File: config.mk
export PLATFORM = asap7
export DESIGN_NAME = regfile_write_scheduler
export DESIGN_NICKNAME = d
export VERILOG_FILES = /design/src/rtl/regfile_write_scheduler.sv
export SDC_FILE = /design/constraint.sdc
export NUM_CORES = 1
export LEC_CHECK = 0
export BUFFER_PORTS_ARGS = -buffer_cell BUFx2_ASAP7_75t_R
export CORE_MARGIN = 1
export CORE_UTILIZATION = 55
export CORNER = BC
export DETAILED_ROUTE_END_ITERATION = 6
export PLACE_DENSITY = 0.95
export SKIP_LAST_GASP = 1
export SLEW_MARGIN = 10
export SYNTH_ARGS = -nofsm -noshare
export SYNTH_HDL_FRONTEND = slang
export SYNTH_SLANG_ARGS = --single-unit
File: constraint.sdc
# times in ps, capacitances in fF
create_clock -name clk -period 640 [get_ports clk]
set_input_delay 32 -clock clk [delete_from_list [all_inputs] [get_ports clk]]
set_output_delay 32 -clock clk [all_outputs]
set_load 0.5 [all_outputs]
File: src/rtl/regfile_write_scheduler.sv
// Register-file write-port scheduler: arbitrates NUM_REQ writeback sources onto the
// single write port through a one-cycle output register, and keeps a busy scoreboard
// of destination registers so the issue stage can detect read hazards.
module regfile_write_scheduler #(
    parameter int unsigned NUM_REQ   = 3,
    parameter int unsigned DATA_W    = 16,
    parameter int unsigned ADDR_W    = 4,
    parameter int unsigned FIXED_PRI = 0
) (
    input  logic                        clk,
    input  logic                        rst,
    input  logic [NUM_REQ-1:0]          req_valid,
    input  logic [NUM_REQ*ADDR_W-1:0]   req_reg,
    input  logic [NUM_REQ*DATA_W-1:0]   req_data,
    output logic [NUM_REQ-1:0]          req_ready,
    input  logic                        alloc_valid,
    input  logic [ADDR_W-1:0]           alloc_reg,
    input  logic                        flush,
    input  logic [ADDR_W-1:0]           read_reg1,
    input  logic [ADDR_W-1:0]           read_reg2,
    output logic                        rd1_busy,
    output logic                        rd2_busy,
    output logic [(2**ADDR_W)-1:0]      busy_vec,
    output logic                        ctrl_reg_write,
    output logic [ADDR_W-1:0]           write_reg,
    output logic [DATA_W-1:0]           write_data
);

    localparam int unsigned NumRegs = 2 ** ADDR_W;
    localparam int unsigned PtrW    = (NUM_REQ > 1) ? $clog2(NUM_REQ) : 1;

    // Round-robin search order: offset k from the pointer, wrapping at NUM_REQ.
    function automatic int unsigned search_idx(input int unsigned base, input int unsigned k);
        return (base + k) % NUM_REQ;
    endfunction

    logic [PtrW-1:0]     r_ptr;
    logic [PtrW-1:0]     w_ptr_next;
    logic [NUM_REQ-1:0]  w_grant;
    logic                w_win_valid;
    logic [PtrW-1:0]     w_win_idx;
    logic [ADDR_W-1:0]   w_win_reg;
    logic [DATA_W-1:0]   w_win_data;
    logic [NumRegs-1:0]  r_busy;
    logic [NumRegs-1:0]  w_busy_next;
    logic                r_write_en;
    logic [ADDR_W-1:0]   r_write_reg;
    logic [DATA_W-1:0]   r_write_data;

    // Arbiter: first valid requester from the search base wins; depends only on req_valid.
    always_comb begin
        w_grant     = '0;
        w_win_valid = 1'b0;
        w_win_idx   = '0;
        if (!rst) begin
            for (int k = 0; k < NUM_REQ; k++) begin
                if (!w_win_valid &&
                    req_valid[search_idx((FIXED_PRI != 0) ? 0 : int'(r_ptr), k)]) begin
                    w_win_valid = 1'b1;
                    w_win_idx   = PtrW'(search_idx((FIXED_PRI != 0) ? 0 : int'(r_ptr), k));
                end
            end
            if (w_win_valid) begin
                w_grant[w_win_idx] = 1'b1;
            end
        end
    end

    assign w_win_reg  = req_reg[ADDR_W*w_win_idx +: ADDR_W];
    assign w_win_data = req_data[DATA_W*w_win_idx +: DATA_W];
    assign w_ptr_next = (w_win_idx == PtrW'(NUM_REQ - 1)) ? '0 : w_win_idx + PtrW'(1);

    // Round-robin pointer advances past the winner; holds when nothing is granted.
    always_ff @(posedge clk) begin
        if (rst) begin
            r_ptr <= '0;
        end else if (w_win_valid && (FIXED_PRI == 0)) begin
            r_ptr <= w_ptr_next;
        end
    end

    // Write output register: one-cycle latency; address/data hold when idle.
    always_ff @(posedge clk) begin
        if (rst) begin
            r_write_en   <= 1'b0;
            r_write_reg  <= '0;
            r_write_data <= '0;
        end else begin
            r_write_en <= w_win_valid;
            if (w_win_valid) begin
                r_write_reg  <= w_win_reg;
                r_write_data <= w_win_data;
            end
        end
    end

    // Scoreboard next state: clear on grant, then set on alloc (newer producer wins),
    // flush overrides both.
    always_comb begin
        w_busy_next = r_busy;
        if (w_win_valid) begin
            w_busy_next[w_win_reg] = 1'b0;
        end
        if (alloc_valid) begin
            w_busy_next[alloc_reg] = 1'b1;
        end
        if (flush) begin
            w_busy_next = '0;
        end
    end

    // Scoreboard register.
    always_ff @(posedge clk) begin
        if (rst) begin
            r_busy <= '0;
        end else begin
            r_busy <= w_busy_next;
        end
    end

    assign req_ready      = w_grant;
    assign rd1_busy       = r_busy[read_reg1];
    assign rd2_busy       = r_busy[read_reg2];
    assign busy_vec       = r_busy;
    assign ctrl_reg_write = r_write_en;
    assign write_reg      = r_write_reg;
    assign write_data     = r_write_data;

endmodule

==> impl_metrics.ini, run 1 <==
[setup_path]
arrival_ps = 305
critPathKind = reg -> out
path_delay_family = compound AO/OA/AOI/OAI gates
critPathBufInv = 3
start_kind = register
crit_top_cell = AO21x1
slowest_delay_ps = 99
rr_worst_depth = 5
critical_path.cell_chain = INVx3 > AO21x1 > AO21x1 > INVx1 > BUFx2
worstPathRequired_ps = 608
crit_fanout = 33
crit_cells = 5
critPathCaptureType = output pin
critPathSlowestCell = AO21x1

[synth]
syn_inst = 362
yosys_warnings = 1
async_reset_ff_share_pct = 0
synthTopCellsByCount = INVx1 (77), OA211x2 (42), DFFHQNx1 (39)
ys_seq_area_share_pct = 26.58
ys_ff_latch = 39
synth_top_area_share_pct = 26.58
syn-num-nets = 441
netlist_top_cells_area = DFFHQNx1 (27%), OA211x2 (11%), INVx1 (7.9%), OAI22x1 (6.8%), NAND2x1 (6.7%)
syn_area_per_cell_um2 = 0.1182
yosysTopAreaCell = DFFHQNx1
netlist-cell-type-count = 29
synth_area_um2 = 42.78
synth.most_common_cell = INVx1
ys.flop_type = DFFHQNx1

[layout]
fillCellCount = 406
antenna_cells = 0
fin_nets = 542
area_growth_pct = 21.74
drive_gt1_share_pct = 44.40
final_area_um2 = 52.08

[floorplanning]
dieArea_um2 = 117.1
fp.dieH_um = 10.82
core_area_um2 = 75.58
start_util_pct = 56.60
io_pins = 121
die_x_um = 10.82
rows = 32

[global_route]
grt_max_degree = 34
grt-ovfl-total = 0
grt_most_used_layer = M3
track_usage_pct = 10.67
grt_pass1_wl_um = 1601
first_global_vias = 3703
m4_usage_pct = 2.923
grtUsagem2_pct = 20.82
grt_util_m3_pct = 21.86

[route]
route.m3.wl_um = 489
wl_per_cell_um = 1.909
drt_wl_total_um = 1008
wl_m2_um = 312
num_vias = 3788
ant_nets = 0
vias_per_cell = 7.174
drt_iter0_drc = 126
wl_m4_um = 108
dr.pass1.iters = 4
drc = 0

[timing]
rsz0062_at_grt = no
final-hold-violation-count = 0
setup_viol = 0
fin_skew_ps = 4.304
fin_setup_tns_ps = 0
worstMarginPinSlew_ps = 202.6
fin_crit_ps = 337.5
max_slew_margin_pct = 36.70
slew_violations = 0
fmax_mhz = 2963
finalCritPeriodShare_pct = 52.73

[cts]
cts_setup_buffers = 0
cts_sinks = 39
cts-buffers-inserted = 5
cts_hold_buf = 0
cts_resized = 0
cts_tree = built
root_buffer = BUFx2
insertion_delay_ps = 41
cts.path.max_buffers = 2
cts-htree-levels = 2
path_clk_slew_ps = 32

[pwr]
worst_ir_drop_vdd_uv = 1914
p_seq_share_pct = 44.1
comb_power_share_pct = 33.8
p_sw_share_pct = 34.02
p_sw_mw = 0.07962
clkPwrFrac_pct = 22.1
power.density_nw_per_um2 = 4493
internal_power_mw = 0.1544
p_leak_nw = 28.87

[place]
dp_hpwl_um = 829.8
placed_cell_area_um2 = 51.41
place.gp.congestion = 0.5563
port_buffers = 120

[run]
maxCapViolCount = 0

[min_path]
worstHoldPathType = in -> reg
hold-path-cell-count = 3

[status]
status = completed
cells by family after synthesis:
| family | Yosys count | share of synthesized area [%] |
|---|---|---|
| buffers and inverters | 106 | 12.99 |
| adder cells (fa/ha/maj) | 1 | 0.3067 |
| flip-flops | 39 | 26.58 |
| AO/OA/AOI/OAI | 129 | 41.21 |
| AND/OR/NAND/NOR | 87 | 18.92 |
area by class of cell:
class                   count  area [µm²]  area share (%)
clock inverters             2      0.1895          0.3639
flip-flops and latches     39       11.37           21.84
clock buffers               6      0.4811          0.9239
repair buffers            120       8.748           16.80
inverters                  80       3.572           6.859
multi-input cells         217       25.85           49.64
well taps                  64       1.866           3.583
cells in the final DEF, fill, tap and decap left out, drive strengths merged, types with 5 or more instances in the layout:
cell    count
AND2        5
AND3       13
AO211       9
AO22        5
AO32       16
AOI22       5
BUF       126
DFFHQN     39
INV        82
NAND2      33
OA211      42
OAI21      16
OAI22      20
OR2         5
OR3        11
OR5        16
power groups by stage:
stage | sequential (mW) | combinational (mW) | clock [mW]
CTS | 0.103 | 0.0789 | 0.0513
global placement | 0.107 | 0.0774 | 0
global route | 0.104 | 0.0825 | 0.0538
detailed placement | 0.107 | 0.0788 | 0
floorplan | 0.105 | 0.0570 | 0
finish | 0.103 | 0.0791 | 0.0517
per-layer routing:
metal / share of wire, % / vias to the layer above
M4: 11 / 84
M3: 49 / 304
M2: 31 / 1896
M6: 0 / 0
M7: 0 / -
M5: 9.6 / 0
M1: - / 1504
worst min-delay path: stages:
cell,delay [ps]
BUFx2,11
OAI21x1,9
OAI22x1,7
final timing paths:
| kind | from | to | slack [ps] |
|---|---|---|---|
| setup / recovery | r_ptr[1] | req_ready[1] | 303 |
| hold / removal | req_data[43] | write_data[11] | 3 |
| setup reg to reg | r_ptr[1] | write_data[8] | 339 |
| hold reg to reg | write_data[12] | write_data[12] | 37 |
stage by stage:
stage                     hold WS [ps]  setup WS (ps)  power (mW)  cells  utilization [%]
final                            3.049          302.5      0.2340    528            68.90
after global placement           35.22          358.8      0.1839    520            68.02
after floorplan                  28.32          414.2      0.1623    362                -
after detailed placement         35.50          352.9      0.1855    520            68.02
after global routing             1.946          291.6      0.2400    528            68.90
after CTS                        2.503          305.7      0.2335    528            68.90
Power figures use the tool's default switching activity.
==> run 2, diff against run 1 <==
Settings changed: CORE_UTILIZATION 55 to 47, PLACE_DENSITY 0.95 to 0.9.
Clock period 640 ps to 296 ps, I/O delays scaled along.
==> impl_metrics.ini, run 2 (synthesis results as in run 1) <==
[cts]
cts.path.max_buffers = 2
path_clk_slew_ps = 26
root_buffer = BUFx2
cts_tree = built
insertion_delay_ps = 38
cts-htree-levels = 2
cts_resized = 0
cts-buffers-inserted = 5
cts_sinks = 39
cts_setup_buffers = 0

[layout]
area_growth_pct = 26.45
final_common_cell = BUFx2
multiInputGateArea_um2 = 25.85
final_area_um2 = 54.09
fillCellCount = 467
final_cell_mix = BUFx2 (142), INVx1 (77), OA211x2 (42)
antenna_cells = 0
stdcell_count = 555
seq_area_um2 = 11.37
drive_gt1_share_pct = 46.80
fin_nets = 564

[route]
dr.pass1.iters = 4
wl_m2_um = 339
drc = 0
wl_m4_um = 108
drt_iter0_drc = 102
wl_per_cell_um = 1.901
route.m3.wl_um = 547
ant_nets = 0
vias_per_cell = 6.996
num_vias = 3883
drt_wl_total_um = 1055

[place]
dp_hpwl_um = 844.9
dp.cells = 531
port_buffers = 120
placed_cell_area_um2 = 52.14
place.gp.congestion = 0.6014

[floorplanning]
io_pins = 121
dieArea_um2 = 133.2
die_x_um = 11.54
core_area_um2 = 89.81
start_util_pct = 47.63
rows = 35
fp.dieH_um = 11.54

[pwr]
power_mw = 0.5195
power.density_nw_per_um2 = 9603
worst_ir_drop_vdd_uv = 4532
p_leak_nw = 30.40

[setup_path]
start_kind = register
timing.rr.end = busy_vec[1]
crit_path_start = r_ptr[1]
crit_end = req_ready[1]
critPathSlowestCell = DFFHQNx1
arrival_ps = 251
r2r-start = r_ptr[1]
slowest_delay_ps = 60
critPathCaptureType = output pin
r2r_slack_ps = 45
crit_fanout = 33
critical_path.cell_chain = INVx3 > AO21x1 > AO21x1 > BUFx6f > INVx1 > BUFx2
crit_top_cell = AO21x1
rr_worst_depth = 7
critPathKind = reg -> out
worstPathRequired_ps = 281

[timing]
max_slew_margin_pct = 74.54
fin_skew_ps = 2.934
fmax_mhz = 3766
slew_violations = 0
setup_viol = 0
worstMarginPinSlew_ps = 81.48
finalCritPeriodShare_pct = 89.70
final-hold-violation-count = 0
fin_crit_ps = 265.5
finalHoldWorstSlack_ps = 0.7442
rsz0062_at_grt = no
fin_setup_tns_ps = 0

[global_route]
grt_max_degree = 34
m4_usage_pct = 2.511
grt_pass1_wl_um = 1695
track_usage_pct = 9.506
grt-ovfl-total = 0
grt_most_used_layer = M3
grtUsagem2_pct = 18.68
grt_util_m3_pct = 21.01
first_global_vias = 3854

[min_path]
worstHoldPathType = in -> reg

[run]
maxCapViolCount = 0

[status]
status = completed
run 2: cell types whose count changed in the layout (fill, tap and decap cells not counted), sizes merged:
cell,previous run,this run
INV,82,80
BUF,126,149
run 2: how the worst min path moves through the flow:
stage	from	endpoint	slack (ps)	cells after the start
floorplan	rst	r_ptr[1]	11	1
global placement	req_data[45]	write_data[13]	32	3
detailed placement	req_data[44]	write_data[12]	32	3
CTS	rst	r_ptr[1]	1	3
global route	req_data[45]	write_data[13]	0.8	4
finish	rst	r_ptr[1]	0.7	3
run 2: cell type report:
type                    instances  share of cell area, %
flip-flops and latches         39                  21.02
repair buffers                142                  19.49
clock buffers                   7                  1.321
well taps                      70                  3.774
inverters                      80                  6.604
multi-input cells             217                  47.79
run 2: worst max-delay path, delay by kind of cell (launching register included):
family,cells,cell delay [ps]
flip-flops,1,60
AO/OA/AOI/OAI,2,73
buffers and inverters,4,65
run 2: repair_timing:
item                       in CTS  in global routing
hold endpoints to repair       17                  0
hold buffers                   17                  0
setup endpoints to repair       0                  0
run 2: metal layers:
layer	vias up	share of wire (%)
M7	-	0
M6	0	0
M5	0	5.7
M4	68	10
M3	266	52
M2	2002	32
M1	1547	-
run 2: through the flow:
stage | utilization, % | worst slack, ps
after floorplan | - | 70.21
after global placement | 58.05 | 51.16
after detailed placement | 58.05 | 45.41
after CTS | 60.23 | 43.17
after global routing | 60.23 | 30.48
final | 60.23 | 30.48
run 2: where the power goes:
group	switching, mW	leakage, nW	internal, mW
registers	0.00932	6.32	0.212
logic	0.0912	23.5	0.0885
clock network	0.0648	0.533	0.0539
